==> src/rtl/hwpe_dma_loader_pkg.sv <==
//------------------------------------------------------------------------------
// Module  : hwpe_dma_loader_pkg
// Brief   : FSM state encodings and bus width constants for the DMA loader.
// Revision: 1.0 - initial release
//------------------------------------------------------------------------------
`default_nettype none

package hwpe_dma_loader_pkg;

  localparam int ICB_DW = 32;
  localparam int ICB_MW = 4;
  localparam int DMA_DW = 64;

  localparam logic [2:0] DL_IDLE   = 3'd0;
  localparam logic [2:0] DL_CMD_LO = 3'd1;
  localparam logic [2:0] DL_RSP_LO = 3'd2;
  localparam logic [2:0] DL_CMD_HI = 3'd3;
  localparam logic [2:0] DL_RSP_HI = 3'd4;
  localparam logic [2:0] DL_WRITE  = 3'd5;
  localparam logic [2:0] DL_FIN    = 3'd6;

endpackage

`default_nettype wire

==> src/rtl/hwpe_dma_loader.sv <==
//------------------------------------------------------------------------------
// Module  : hwpe_dma_loader
// Brief   : Descriptor DMA pulling 32-bit ICB words, packing pairs into 64-bit
//           little-endian HWPE SRAM writes.
// Revision: 1.0 - initial release
//------------------------------------------------------------------------------
`default_nettype none

module hwpe_dma_loader
  import hwpe_dma_loader_pkg::*;
#(
  parameter int HWPE_AW = 16,
  parameter int LEN_W   = 16,
  parameter int SRC_AW  = 32
) (
  input  logic               clk,
  input  logic               rst,
  input  logic               start,
  input  logic [SRC_AW-1:0]  src_addr,
  input  logic [HWPE_AW-1:0] dst_addr,
  input  logic [LEN_W-1:0]   len,
  output logic               busy,
  output logic               done,
  output logic               err,
  output logic               icb_cmd_valid,
  input  logic               icb_cmd_ready,
  output logic [SRC_AW-1:0]  icb_cmd_addr,
  output logic               icb_cmd_read,
  output logic [ICB_DW-1:0]  icb_cmd_wdata,
  output logic [ICB_MW-1:0]  icb_cmd_wmask,
  input  logic               icb_rsp_valid,
  output logic               icb_rsp_ready,
  input  logic [ICB_DW-1:0]  icb_rsp_rdata,
  input  logic               icb_rsp_err,
  output logic               dma_wen,
  output logic [HWPE_AW-1:0] dma_wa,
  output logic [DMA_DW-1:0]  dma_wd
);

  logic [2:0]         r_state;
  logic [2:0]         w_state_nxt;
  logic [SRC_AW-1:0]  r_src_ptr;
  logic [SRC_AW-1:0]  w_src_nxt;
  logic [HWPE_AW-1:0] r_dst_ptr;
  logic [HWPE_AW-1:0] w_dst_nxt;
  logic [LEN_W-1:0]   r_remaining;
  logic [LEN_W-1:0]   w_remaining_nxt;
  logic [ICB_DW-1:0]  r_lo;
  logic               w_cmd_hs;
  logic               w_in_rsp;
  logic               w_accept;

  assign icb_cmd_read  = 1'b1;
  assign icb_cmd_wdata = '0;
  assign icb_cmd_wmask = '0;
  assign icb_rsp_ready = 1'b1;

  assign w_cmd_hs = icb_cmd_valid & icb_cmd_ready;
  assign w_in_rsp = (r_state == DL_RSP_LO) || (r_state == DL_RSP_HI);
  assign w_accept = (r_state == DL_IDLE) && start;

  always_comb begin
    w_state_nxt     = r_state;
    w_src_nxt       = r_src_ptr;
    w_dst_nxt       = r_dst_ptr;
    w_remaining_nxt = r_remaining;
    case (r_state)
      DL_IDLE: begin
        if (start) begin
          w_src_nxt       = src_addr;
          w_dst_nxt       = dst_addr;
          w_remaining_nxt = len;
          w_state_nxt     = (len == '0) ? DL_FIN : DL_CMD_LO;
        end
      end
      DL_CMD_LO: if (w_cmd_hs) w_state_nxt = DL_RSP_LO;
      DL_RSP_LO: if (icb_rsp_valid) w_state_nxt = icb_rsp_err ? DL_FIN : DL_CMD_HI;
      DL_CMD_HI: if (w_cmd_hs) w_state_nxt = DL_RSP_HI;
      DL_RSP_HI: if (icb_rsp_valid) w_state_nxt = icb_rsp_err ? DL_FIN : DL_WRITE;
      DL_WRITE: begin
        w_src_nxt       = r_src_ptr + SRC_AW'(8);
        w_dst_nxt       = r_dst_ptr + HWPE_AW'(8);
        w_remaining_nxt = r_remaining - LEN_W'(1);
        w_state_nxt     = (w_remaining_nxt == '0) ? DL_FIN : DL_CMD_LO;
      end
      DL_FIN:  w_state_nxt = DL_IDLE;
      default: w_state_nxt = DL_IDLE;
    endcase
  end

  // All handshake/status outputs are decoded from the next state so they are
  // registered yet aligned with the state they belong to.
  always_ff @(posedge clk or posedge rst) begin
    if (rst) begin
      r_state       <= DL_IDLE;
      r_src_ptr     <= '0;
      r_dst_ptr     <= '0;
      r_remaining   <= '0;
      r_lo          <= '0;
      busy          <= 1'b0;
      done          <= 1'b0;
      err           <= 1'b0;
      icb_cmd_valid <= 1'b0;
      icb_cmd_addr  <= '0;
      dma_wen       <= 1'b0;
      dma_wa        <= '0;
      dma_wd        <= '0;
    end else begin
      r_state       <= w_state_nxt;
      r_src_ptr     <= w_src_nxt;
      r_dst_ptr     <= w_dst_nxt;
      r_remaining   <= w_remaining_nxt;
      busy          <= (w_state_nxt != DL_IDLE);
      done          <= (w_state_nxt == DL_FIN);
      icb_cmd_valid <= (w_state_nxt == DL_CMD_LO) || (w_state_nxt == DL_CMD_HI);
      icb_cmd_addr  <= (w_state_nxt == DL_CMD_HI) ? (w_src_nxt + SRC_AW'(4)) : w_src_nxt;
      dma_wen       <= (w_state_nxt == DL_WRITE);

      if (w_accept) begin
        err <= 1'b0;
      end else if (w_in_rsp && icb_rsp_valid && icb_rsp_err) begin
        err <= 1'b1;
      end

      if ((r_state == DL_RSP_LO) && icb_rsp_valid) begin
        r_lo <= icb_rsp_rdata;
      end

      // The high word lands straight in the write-data register; a failed
      // high beat leaves the previous write untouched.
      if ((r_state == DL_RSP_HI) && icb_rsp_valid && !icb_rsp_err) begin
        dma_wa <= r_dst_ptr;
        dma_wd <= {icb_rsp_rdata, r_lo};
      end
    end
  end

endmodule

`default_nettype wire
==> config.mk <==
export PLATFORM = ihp-sg13g2
export DESIGN_NAME = hwpe_dma_loader
export DESIGN_NICKNAME = d
export VERILOG_FILES = /design/src/rtl/hwpe_dma_loader_pkg.sv /design/src/rtl/hwpe_dma_loader.sv
export SDC_FILE = /design/constraint.sdc
export NUM_CORES = 1
export LEC_CHECK = 0
export ABC_AREA = 0
export BUFFER_PORTS_ARGS = -buffer_cell sg13g2_buf_4
export CORE_MARGIN = 20
export CORE_UTILIZATION = 59
export CTS_BUF_LIST = sg13g2_buf_8 sg13g2_buf_16
export DETAILED_ROUTE_END_ITERATION = 6
export PLACE_DENSITY = 0.88
export SYNTH_ARGS = -nofsm -noshare
export SYNTH_HDL_FRONTEND = slang
export SYNTH_SLANG_ARGS = --single-unit
export TNS_END_PERCENT = 1
==> constraint.sdc <==
create_clock -name clk -period 8.4 [get_ports clk]
set_clock_uncertainty 0.1 [all_clocks]
set_input_delay 0.42 -clock clk [delete_from_list [all_inputs] [get_ports clk]]
set_output_delay 0.42 -clock clk [all_outputs]
set_load 0.05 [all_outputs]
### Yosys cells after proc, flatten, opt, wreduce, memory -nomap -nowiden

Index checks and enable logic that the tools add are counted.
Widths: inputs -> output; s select.

* bits in registers: 216
* input port bits: 102
* output and inout port bits: 155
* word-level logic and storage cells: 63

* add/sub/neg operators: 4
* eq/ne operators: 10
* mux-type cells: 19
* bitwise gates (word level): 1
* reductions and logical operators: 16

Operator list (count)
* $mux 32: 2
* $pmux 16 s2: 2
* $pmux 32 s2: 1
* $add 32x3->32 const B: 1
* $add 32x4->32 const B: 1
* $logic_not 16->1: 2
* $mux 16: 2
* $mux 3: 8
* $pmux 3 s6: 1
* $add 16x4->16 const B: 1
* $sub 16x1->16 const B: 1
* $eq 3x3->1 const B: 4
* $eq 3x2->1 const B: 3
* $eq 3x1->1 const B: 2
* $logic_and 1x1->1: 6
* $reduce_bool 2->1: 2
* $logic_not 3->1: 1
* $reduce_bool 3->1: 1
* $logic_or 1x1->1: 2
* $mux 1: 2
* $mux 2: 1
* $ne 2x2->1 const B: 1
* $reduce_and 2->1: 1
* $and 1x1->1: 1
* $logic_not 1->1: 1

### Logic depth before layout (Yosys ltp)

Gate-level depths: netlist (run 1).

* depth after elaboration: 6
* gate-level depth with buffers: 13
* gate-level depth less buffers: 8

### Worst setup path after synthesis (run 1)

OpenSTA, ideal clock, no wires.

* path type: input to register
* from: in icb_rsp_valid
* to: reg icb_cmd_addr[28]
* library setup time: 0.124 ns
* arrival time: 1.721 ns
* data required time: 8.176 ns
* slack: 6.454 ns
* stages on the path: 9
* path buffers: 1
* path through: nor2b_1 -> o21ai_1 -> nor2_1 -> and3_1 -> buf_2 -> nand4_1 -> nor4_2 -> nand3_1 -> xnor2_1

* cells in the longest elaborated chain, start to end: 4
* elaborated cells between the ends (all ways): 5
* those cells by class: eq/ne: 1; mux: 4

RTL lines
* from (decl): RTL line hwpe_dma_loader.sv:31 `input logic icb_rsp_valid,`
* $mux 3, on equally long branches: RTL line hwpe_dma_loader.sv:79, hwpe_dma_loader.sv:77
* $pmux 3 s6 (*): RTL line hwpe_dma_loader.sv:67 `case (r_state)`
* $eq 3x2->1 (*): RTL line hwpe_dma_loader.sv:116 `icb_cmd_addr <= (w_state_nxt == DL_CMD_HI) ? (w_src_nxt + SRC_AW'(4)) : w_src_nxt;`
* $mux 32 (*): RTL line hwpe_dma_loader.sv:116
* to (signal assigned): RTL line hwpe_dma_loader.sv:116
* to (decl): RTL line hwpe_dma_loader.sv:27 `output logic [SRC_AW-1:0] icb_cmd_addr,`

Every way passes the cells marked *; elsewhere a longest branch is shown, timed or not.
A chain may end at the register's enable or synchronous reset.

### Final worst setup path (run 1)

* from: reg r_state[0]
* to: reg icb_cmd_addr[19]

* cells in the longest elaborated chain, start to end: 4
* elaborated cells between the ends (all ways): 16
* those cells by class: add/sub: 1; eq/ne: 6; mux: 8; reduce/logical: 1

RTL lines
* from (decl): RTL line hwpe_dma_loader.sv:40 `logic [2:0] r_state;`
* from (signal assigned): RTL line hwpe_dma_loader.sv:109 `r_state <= w_state_nxt;`
* $eq 3x3->1, or another cell as far along: RTL line hwpe_dma_loader.sv:67
* $pmux 32 s2 or $pmux 3 s6 (tied branches): RTL line hwpe_dma_loader.sv:67
* $add 32x3->32 or $eq 3x2->1 (tied branches): RTL line hwpe_dma_loader.sv:116
* $mux 32 (*): RTL line hwpe_dma_loader.sv:116

Marked as above.

==> flow_summary_export.csv, run 1 <==
group,metric,value,unit
layout,final_common_cell,"buf_4",
floorplanning,start_util,0.603,
clock_tree,clockBufferDepth,3,
clock_tree,cts.sinks,214,
layout,final_cell_mix,"buf_4, dfrbpq_1, mux2_1",
timing,relSlewSlack,0.812,
layout,drive_gt1_frac,0.216,
placed_design,pre_cts_ws,5780,ps
floorplanning,row_count,46,
worst_setup_path,crit_chain,"buf_1 -> nand3b_1 -> buf_1 -> buf_1 -> nor4_1 -> xnor2_1 -> o21ai_1 -> nand4_1 -> nor3_1 -> buf_1 -> a21oi_1 -> a21oi_1",
worst_setup_path,crit_top_cell,"buf_1",
timing,finalHoldViolCount,0,
synthesis,avgSynthCellArea,19.5,um2
global_route,grt_max_degree,9,
synthesis,synth_top_cell_area_share,0.566,
clock_tree,cts_buffers,32,
synthesis,synth.largest_area_cell,"dfrbpq_1",
floorplanning,taps,0,
timing,fin_crit,2580,ps
synthesis,ys_ff_latch,214,
timing,rsz0062_at_grt,"no",
worst_setup_path,crit_arrival,2660,ps
placed_design,finalWeightedCongestion,0.616,
detailed_routing,vias_per_cell,6.68,
placed_design,portBuffers,218,
timing,drv_fanout,0,
global_route,grt_pass1_wl,63.1,mm
detailed_routing,drcViolationCount,0,
floorplanning,ios,257,
global_route,grt_antenna_before_repair,0,
clock_tree,ctsResizeCount,0,
detailed_routing,dr.pass1.iters,5,
power_and_ir_drop,power.total,0.00435,W
layout,area_growth,24.0,%
global_route,grtUsageTotal,0.115,
layout,utilization,0.747,
global_route,gr-total-overflow,0,
detailed_routing,routedWlPerCell,34.5,um
detailed_routing,drt_iter0_drc,677,
clock_tree,clkTransAtPathRegs,30,ps
clock_tree,cts_root_buf,"buf_8",
floorplanning,dieArea,47100,um2
timing,fin_crit_sh,0.308,
clock_tree,postCtsSetupBuffers,0,
timing,worst_hold_slack,184,ps
job,max-cap-violations,0,
clock_tree,tritoncts,"built",
worst_setup_path,worst_path_max_delay_cell,"nor3_1",
synthesis,syn_inst,947,
synthesis,yosys_warnings,1,
timing,setup_viol,0,
detailed_routing,vias,8074,
timing,worstMarginPinSlew,473,ps
clock_tree,h-tree-depth,2,
synthesis,synth_area_leaders,"dfrbpq_1, mux2_1, buf_1",
clock_tree,clock_latency,300,ps
synthesis,yosysUniqueCellTypes,35,
layout,n_antenna_cell,0,
power_and_ir_drop,ir_drop,1.98,mV
min_path,hold_class,"flop to flop",
synthesis,yosysSeqAreaShare,0.566,
worst_setup_path,cpPeakStageDelay,300,ps
worst_setup_path,start_kind,"flop",
timing,max_freq,387,MHz
floorplanning,die_w,217,um
worst_setup_path,worstPathRequired,8480,ps
power_and_ir_drop,power.density,189,nW/um2
outcome,status,"finished, final reports clean",
timing,fin_ws,5820,ps
worst_setup_path,worstSetupPathType,"flop to flop",
layout,fillers,1194,
placed_design,dp_hpwl,32.7,mm
floorplanning,die_h,217,um
detailed_routing,postRouteAntennaNets,0,
worst_setup_path,path_max_fanout,8,
global_route,grt_pass1_vias,8161,
timing,slew_viol_final,0,
clock_tree,cts_hold_buf,0,
power_and_ir_drop,leakagePower,691,nW
worst_setup_path,end_kind,"flop",
layout,layout.nets,1311,
timing,fin_tns_setup,0,ps
floorplanning,core_area,30700,um2
detailed_routing,finalWirelength,41.7,mm
synthesis,syn_area,18500,um2
## logic make-up (layout without fill, tap and decap cells)
kind of cell              count (synthesis)  after routing  share of synthesized area
buffers and inverters                   159            385                     0.0681
other                                     2             38                   0.000784
DFF                                     214            214                      0.566
AOI/OAI and AO/OA                       141            141                     0.0799
and+or+nand+nor                         282            282                      0.144
xor gates and xnor gates                 28             28                     0.0220
muxes                                   121            121                      0.119
## worst max-delay path: cells and delay by family, from the launching register on
kind	cells	cell delay, ps
xor gates and xnor gates	1	120
AOI/OAI and AO/OA	3	360
buffers and inverters	4	690
DFF	1	230
and+or+nand+nor	4	980
## path summary, 6_finish.rpt
path                                                to                        start  slack, ps  cells after the start
setup / recovery            icb_cmd_addr[19]$_DFF_PP0_         r_state[0]$_DFF_PP0_       5820                     12
hold reg to reg            r_remaining[11]$_DFFE_PP0P_  r_remaining[11]$_DFFE_PP0P_        180                      2
setup reg to reg            icb_cmd_addr[19]$_DFF_PP0_         r_state[0]$_DFF_PP0_       5820                     12
min in group asynchronous      r_src_ptr[28]$_DFF_PP0_                          rst        360                      2
hold / removal             r_remaining[11]$_DFFE_PP0P_  r_remaining[11]$_DFFE_PP0P_        180                      2
max in group asynchronous    r_dst_ptr[13]$_DFFE_PP0P_                          rst       6310                      8
## cell usage after synthesis
library cell  instances
nor4_1               17
mux2_2                1
dfrbpq_1            214
nor4_2                5
nand3b_1              7
tielo                 1
nand3_1              36
buf_4                14
nor3_1               18
nand4_1              30
nor2_1               45
nor2_2                2
inv_1                43
a22oi_1              30
a21oi_1              41
or3_1                 5
o21ai_1              40
buf_1                88
nor2b_1               6
tiehi                 1
and3_1                9
or2_1                 5
and2_1               20
xor2_1                8
a221oi_1             21
and4_1                7
a21o_1                9
or4_1                 3
mux2_1              120
nand2b_1             12
buf_2                10
buf_8                 4
xnor2_1              20
nand2b_2              1
nand2_1              54
## power breakdown
part           switching [W]  internal (W)  total [W]
logic               0.000809      0.000522    0.00133
registers           0.000210       0.00200    0.00221
clock network       0.000283      0.000525   0.000809
## stage by stage
step / cell area (um2) / std cells
final: 23000 / 1209
after global routing: 23000 / 1209
after CTS: 23000 / 1209
after detailed placement: 21600 / 1175
after global placement: 21600 / 1175
after floorplan: 18800 / 983
## cell type report
cell class                      count  area [um2]  share of cell area
Clock buffer                       33        1390              0.0605
Clock inverter                      1        7.26            0.000316
Inverter                           43         234              0.0102
Multi-Input combinational cell    572        6750               0.294
Sequential cell                   214       10500               0.457
Tie cell                           38         276              0.0120
Timing Repair Buffer              308        3820               0.166
## sequential cells by signal, summed over array words and instances (netlist names), 3 cells and up
register / count
dma_wa: 16
dma_wd: 64
icb_cmd_addr: 30
r_dst_ptr: 16
r_lo: 32
r_remaining: 16
r_src_ptr: 32
r_state: 3
## metal layers
metal / vias up / routed length (um) / track usage
Metal2: 3802 / 21900 / 0.297
Metal4: 10 / 1970 / 0.00531
Metal5: - / 109 / 0.000513
Metal1: 3958 / - / -
Metal3: 304 / 17600 / 0.173
Note: power is estimated with default switching activity, not from simulation.
==> run 2, diff against run 1 <==
Settings changed: CORE_UTILIZATION 59 to 55, PLACE_DENSITY 0.88 to 0.83.
Clock period 8.4 ns to 2.6 ns, I/O delays scaled along.
==> flow_summary_export.csv, run 2 (synthesis gave the netlist of run 1 again) <==
group,metric,value,unit
layout,drive_gt1_frac,0.206,
layout,fillers,1202,
floorplanning,core_area,32500,um2
power_and_ir_drop,p_comb_frac,0.311,
floorplanning,taps,0,
global_route,grt_pass1_wl,68.1,mm
detailed_routing,routedWlPerCell,35.3,um
worst_setup_path,worst_path_max_delay_cell,"nor4_2",
job,max-cap-violations,0,
layout,seq_area,10500,um2
placed_design,dp.cells,1183,
placed_design,finalWeightedCongestion,0.595,
timing,drv_fanout,0,
timing,worstMarginPinSlew,441,ps
layout,top_register,"dma_wd",
power_and_ir_drop,internal_power,0.00991,W
global_route,grt_pass1_vias,8604,
power_and_ir_drop,power_switching,0.00431,W
layout,final_cell_mix,"buf_4, dfrbpq_1, mux2_1",
floorplanning,start_util,0.570,
layout,area_growth,31.1,%
clock_tree,clock_latency,300,ps
layout,reg.largest.list,"dma_wd (64), r_lo (32), r_src_ptr (32)",
worst_setup_path,cpPeakStageDelay,280,ps
clock_tree,clockBufferDepth,3,
global_route,grt_max_degree,9,
worst_setup_path,worstPathRequired,2680,ps
floorplanning,ios,257,
timing,relSlewSlack,0.824,
layout,multi_input_area,6760,um2
clock_tree,clkTransAtPathRegs,30,ps
worst_setup_path,crit_arrival,2510,ps
timing,max_freq,412,MHz
timing,fin_crit,2430,ps
power_and_ir_drop,power.density,586,nW/um2
clock_tree,cts.sinks,214,
outcome,status,"finished, violations left",
timing,setup_viol,0,
power_and_ir_drop,leakagePower,757,nW
outcome,violations,"hold timing",
floorplanning,dieArea,49900,um2
detailed_routing,drt_iter0_drc,561,
worst_setup_path,crit_top_cell,"buf_1",
clock_tree,tritoncts,"built",
clock_tree,h-tree-depth,2,
worst_setup_path,worstSetupPathType,"flop to flop",
placed_design,dp_hpwl,32.3,mm
global_route,grt_antenna_before_repair,0,
timing,fin_crit_sh,0.934,
worst_setup_path,start_kind,"flop",
power_and_ir_drop,ir_drop,15.8,mV
timing,rsz0062_at_grt,"yes",
layout,final_common_cell,"buf_4",
power_and_ir_drop,p_sw_frac,0.303,
timing,fin_ws,172,ps
placed_design,portBuffers,218,
global_route,grtUsageTotal,0.118,
detailed_routing,vias,8624,
timing,worst_hold_slack,-7.06,ps
worst_setup_path,end_kind,"flop",
layout,largest_reg_flops,64,
min_path,hold_class,"input port to flop",
timing,slew_viol_final,0,
worst_setup_path,path_max_fanout,8,
layout,layout.nets,1395,
power_and_ir_drop,seqPwrFrac,0.503,
detailed_routing,dr.pass1.iters,4,
detailed_routing,postRouteAntennaNets,0,
worst_setup_path,crit_chain,"nand2b_2 -> nor2_2 -> buf_1 -> buf_1 -> buf_1 -> a21oi_1 -> a221oi_1 -> nand4_1 -> nor4_2 -> nand3_1 -> xnor2_1",
clock_tree,cts_root_buf,"buf_8",
layout,layout.cells.non_filler,1293,
power_and_ir_drop,p_clk_frac,0.186,
floorplanning,row_count,47,
floorplanning,die_w,223,um
timing,finalHoldViolCount,1,
global_route,gr-total-overflow,0,
placed_design,pre_cts_ws,119,ps
detailed_routing,finalWirelength,45.7,mm
detailed_routing,drcViolationCount,0,
layout,n_antenna_cell,0,
clock_tree,cts_buffers,32,
detailed_routing,vias_per_cell,6.67,
floorplanning,die_h,223,um
-- run 2: final timing paths --
kind | from | to | slack, ps | cells past startpoint
max in group asynchronous | rst | r_src_ptr[11]$_DFF_PP0_ | 1550 | 6
max reg2reg | r_state[1]$_DFF_PP0_ | icb_cmd_addr[28]$_DFF_PP0_ | 170 | 11
min | src_addr[31] | r_src_ptr[31]$_DFF_PP0_ | -7 | 3
max | r_state[1]$_DFF_PP0_ | icb_cmd_addr[28]$_DFF_PP0_ | 170 | 11
min in group asynchronous | rst | dma_wd[14]$_DFFE_PP0P_ | 110 | 3
min reg2reg | dma_wa[15]$_DFFE_PP0P_ | dma_wa[15]$_DFFE_PP0P_ | 190 | 2
-- run 2: routing by layer --
layer	GRT usage	wire length [um]
Metal3	0.168	18600
Metal2	0.307	23900
Metal4	0.0145	3160
Metal5	0.000343	40
-- run 2: cell type report --
type / instances / area share
clock buffers: 33 / 0.0572
clock inverters: 1 / 0.000299
inverters: 43 / 0.00972
multi-input cells: 572 / 0.279
flip-flops and latches: 214 / 0.432
tie cells: 38 / 0.0114
repair buffers: 392 / 0.211
-- run 2: per-stage QoR --
step | setup TNS (ps) | utilization | power, W | instance area [um2]
floorplan | 0 | - | 0.00990 | 18800
global placement | 0 | 0.666 | 0.0113 | 21600
detailed placement | 0 | 0.666 | 0.0114 | 21600
CTS | 0 | 0.747 | 0.0141 | 24300
global route | -77.9 | 0.747 | 0.0147 | 24300
finish | 0 | 0.747 | 0.0142 | 24300
-- run 2: worst max-delay path: cells and delay by family, from the launching register on --
kind | cells | cell delay (ps)
compound gates | 2 | 310
xor+xnor | 1 | 120
buf+inv | 3 | 520
flops | 1 | 230
simple gates | 5 | 1010
-- run 2: power by group through the flow --
stage	sequential, W	combinational [W]	clock, W
final	0.00716	0.00442	0.00265
after global routing	0.00726	0.00470	0.00276
after CTS	0.00711	0.00437	0.00262
after detailed placement	0.00713	0.00425	0
after global placement	0.00707	0.00419	0
after floorplan	0.00799	0.00191	0
-- run 2: repair_timing --
| item | 4_1_cts | 5_1_grt |
|---|---|---|
| hold endpoints to repair | 110 | 0 |
| setup endpoints to repair | 0 | 11 |
| setup buffers | 0 | 0 |
| hold buffers | 76 | 0 |
| resized for setup | 0 | 2 |
==> run 3, diff against run 2 <==
Settings changed: ABC_AREA 0 to 1, CORE_UTILIZATION 55 to 54, PLACE_DENSITY 0.83 to 0.82.
==> flow_summary_export.csv, run 3 <==
group,metric,value,unit
layout,reg.largest.list,"dma_wd (64), r_lo (32), r_src_ptr (32)",
timing,relSlewSlack,0.820,
layout,final_common_cell,"buf_4",
floorplanning,die_w,222,um
layout,largest_reg_flops,64,
clock_tree,clockBufferDepth,3,
clock_tree,cts.sinks,214,
timing,fin_crit_sh,0.969,
detailed_routing,drcViolationCount,0,
synthesis,synth_flop_cell,"dfrbpq_1",
floorplanning,row_count,47,
floorplanning,ios,257,
global_route,grt_antenna_before_repair,0,
timing,worstMarginPinSlew,452,ps
layout,top_register,"dma_wd",
global_route,grt_pass1_wl,65.1,mm
synthesis,yosys_warnings,1,
clock_tree,cts_buffers,32,
timing,finalHoldViolCount,0,
power_and_ir_drop,leakagePower,741,nW
floorplanning,start_util,0.555,
synthesis,yosysSeqAreaShare,0.585,
detailed_routing,vias,8872,
global_route,grtUsageTotal,0.114,
power_and_ir_drop,p_sw_frac,0.313,
clock_tree,clock_latency,300,ps
synthesis,yosysUniqueCellTypes,32,
worst_setup_path,worstSetupPathType,"flop to flop",
global_route,gr-total-overflow,0,
layout,drive_gt1_frac,0.208,
detailed_routing,finalWirelength,44.2,mm
timing,max_freq,397,MHz
layout,fillers,1227,
outcome,status,"finished, final reports clean",
timing,fin_crit,2520,ps
global_route,grt_pass1_vias,8780,
clock_tree,tritoncts,"built",
detailed_routing,vias_per_cell,6.09,
detailed_routing,drt_iter0_drc,555,
synthesis,syn_inst,1053,
power_and_ir_drop,internal_power,0.00997,W
power_and_ir_drop,p_comb_frac,0.327,
job,max-cap-violations,0,
detailed_routing,routedWlPerCell,30.4,um
worst_setup_path,worstPathRequired,2680,ps
power_and_ir_drop,power_switching,0.00454,W
worst_setup_path,end_kind,"flop",
detailed_routing,postRouteAntennaNets,0,
global_route,grt_max_degree,9,
clock_tree,clkTransAtPathRegs,30,ps
power_and_ir_drop,seqPwrFrac,0.491,
worst_setup_path,path_max_fanout,7,
timing,setup_viol,0,
timing,slew_viol_final,0,
synthesis,syn_area,17900,um2
synthesis,synth_area_leaders,"dfrbpq_1, nand2_1, o21ai_1",
floorplanning,core_area,32300,um2
timing,rsz0062_at_grt,"yes",
worst_setup_path,crit_arrival,2600,ps
synthesis,synth_top_cell_area_share,0.585,
synthesis,synth_most_common_cell,"dfrbpq_1",
synthesis,synth.largest_area_cell,"dfrbpq_1",
floorplanning,dieArea,49400,um2
timing,worst_hold_slack,23.6,ps
timing,drv_fanout,0,
floorplanning,die_h,222,um
floorplanning,taps,0,
placed_design,finalWeightedCongestion,0.551,
layout,area_growth,35.4,%
power_and_ir_drop,power.density,598,nW/um2
layout,final_cell_mix,"buf_4, dfrbpq_1, nand2_1",
synthesis,synth_common_cells,"dfrbpq_1, nand2_1, inv_1, o21ai_1, buf_1",
min_path,hold_class,"input port to flop",
layout,layout.nets,1558,
power_and_ir_drop,ir_drop,11.8,mV
placed_design,dp_hpwl,31.1,mm
placed_design,portBuffers,218,
synthesis,avgSynthCellArea,17.0,um2
timing,fin_tns_setup,0,ps
synthesis,ys_ff_latch,214,
layout,n_antenna_cell,0,
worst_setup_path,start_kind,"flop",
detailed_routing,dr.pass1.iters,5,
clock_tree,cts_root_buf,"buf_8",
clock_tree,h-tree-depth,2,
power_and_ir_drop,p_clk_frac,0.182,
-- run 3: cell count changes after synthesis, sizes merged, moves of 16 or more --
cell    change
and2       -16
nand2     +142
a21oi      -19
o21ai      +63
nand4      -19
a221oi     -16
nor2       +23
mux2       -80
inv        +78
buf        -30
-- run 3: power by group through the flow --
stage               Clock (W)  Sequential (W)  Combinational [W]
detailed placement          0         0.00710            0.00448
CTS                   0.00263         0.00709            0.00461
finish                0.00264         0.00712            0.00475
global route          0.00276         0.00722            0.00509
floorplan                   0         0.00813            0.00183
global placement            0         0.00706            0.00440
-- run 3: what timing repair did --
| item | in CTS | in global routing |
|---|---|---|
| setup endpoints to repair | 3 | 17 |
| resized for setup | 1 | 24 |
| hold endpoints to repair | 108 | 0 |
| pin swaps | 0 | 18 |
| setup buffers | 0 | 26 |
| hold buffers | 75 | 0 |
-- run 3: stage by stage --
stage	power [W]	utilization	std cells	area, um2	worst slack [ps]
after floorplan	0.00996	-	1089	18200	324
after global placement	0.0115	0.661	1321	21400	141
after detailed placement	0.0116	0.661	1321	21400	-53.0
after CTS	0.0143	0.742	1430	24000	-35.6
after global routing	0.0151	0.751	1456	24300	-109
final	0.0145	0.751	1456	24300	80.9
-- run 3: per-layer routing --
metal / part of all wire / track usage / wire length [um] / vias to the layer above
Metal4: 0.045 / 0.00710 / 2000 / 3
Metal2: 0.53 / 0.291 / 23200 / 4209
Metal3: 0.43 / 0.173 / 19000 / 323
Metal1: - / - / - / 4337
Metal5: 0.00027 / 0 / 12 / -
-- run 3: cell type report --
| cell class | instances | area (um2) | area share |
|---|---|---|---|
| clock buffers | 33 | 1390 | 0.0572 |
| inverters | 121 | 671 | 0.0277 |
| multi-input cells | 630 | 6140 | 0.253 |
| tie cells | 38 | 276 | 0.0114 |
| repair buffers | 419 | 5310 | 0.219 |
| clock inverters | 1 | 7.26 | 0.000299 |
| flip-flops and latches | 214 | 10500 | 0.432 |
-- run 3: cells by family after synthesis --
family / synth area share
compound gates: 0.0923
xor+xnor: 0.0292
buf+inv: 0.0767
flops: 0.585
mux: 0.0415
other cells: 0.000810
simple gates: 0.175
-- run 3: worst max-delay path: stages, from the launching register on --
cell and delay [ps]:
dfrbpq_1 230, inv_4 40, nand3_1 230, inv_2 90, buf_1 180, nand3_1 150, o21ai_1 80, a22oi_1 80
inv_1 90, nand4_1 110, buf_2 120, inv_1 70, nand4_1 140, nand3b_1 200, nor4_1 290, a21oi_1 130
nor2_1 60
-- run 3: path summary, 6_finish.rpt --
check                      depth (start not counted)              startpoint  slack (ps)                          end
hold / removal                                     4                 len[10]          20  r_remaining[10]$_DFFE_PP0P_
setup reg to reg                                  16    r_state[1]$_DFF_PP0_          80   icb_cmd_addr[23]$_DFF_PP0_
hold reg to reg                                    2  dma_wa[14]$_DFFE_PP0P_         190       dma_wa[14]$_DFFE_PP0P_
max in group asynchronous                          5                     rst        1560    icb_cmd_addr[4]$_DFF_PP0_
min in group asynchronous                          2                     rst          50       dma_wd[16]$_DFFE_PP0P_
setup / recovery                                  16    r_state[1]$_DFF_PP0_          80   icb_cmd_addr[23]$_DFF_PP0_
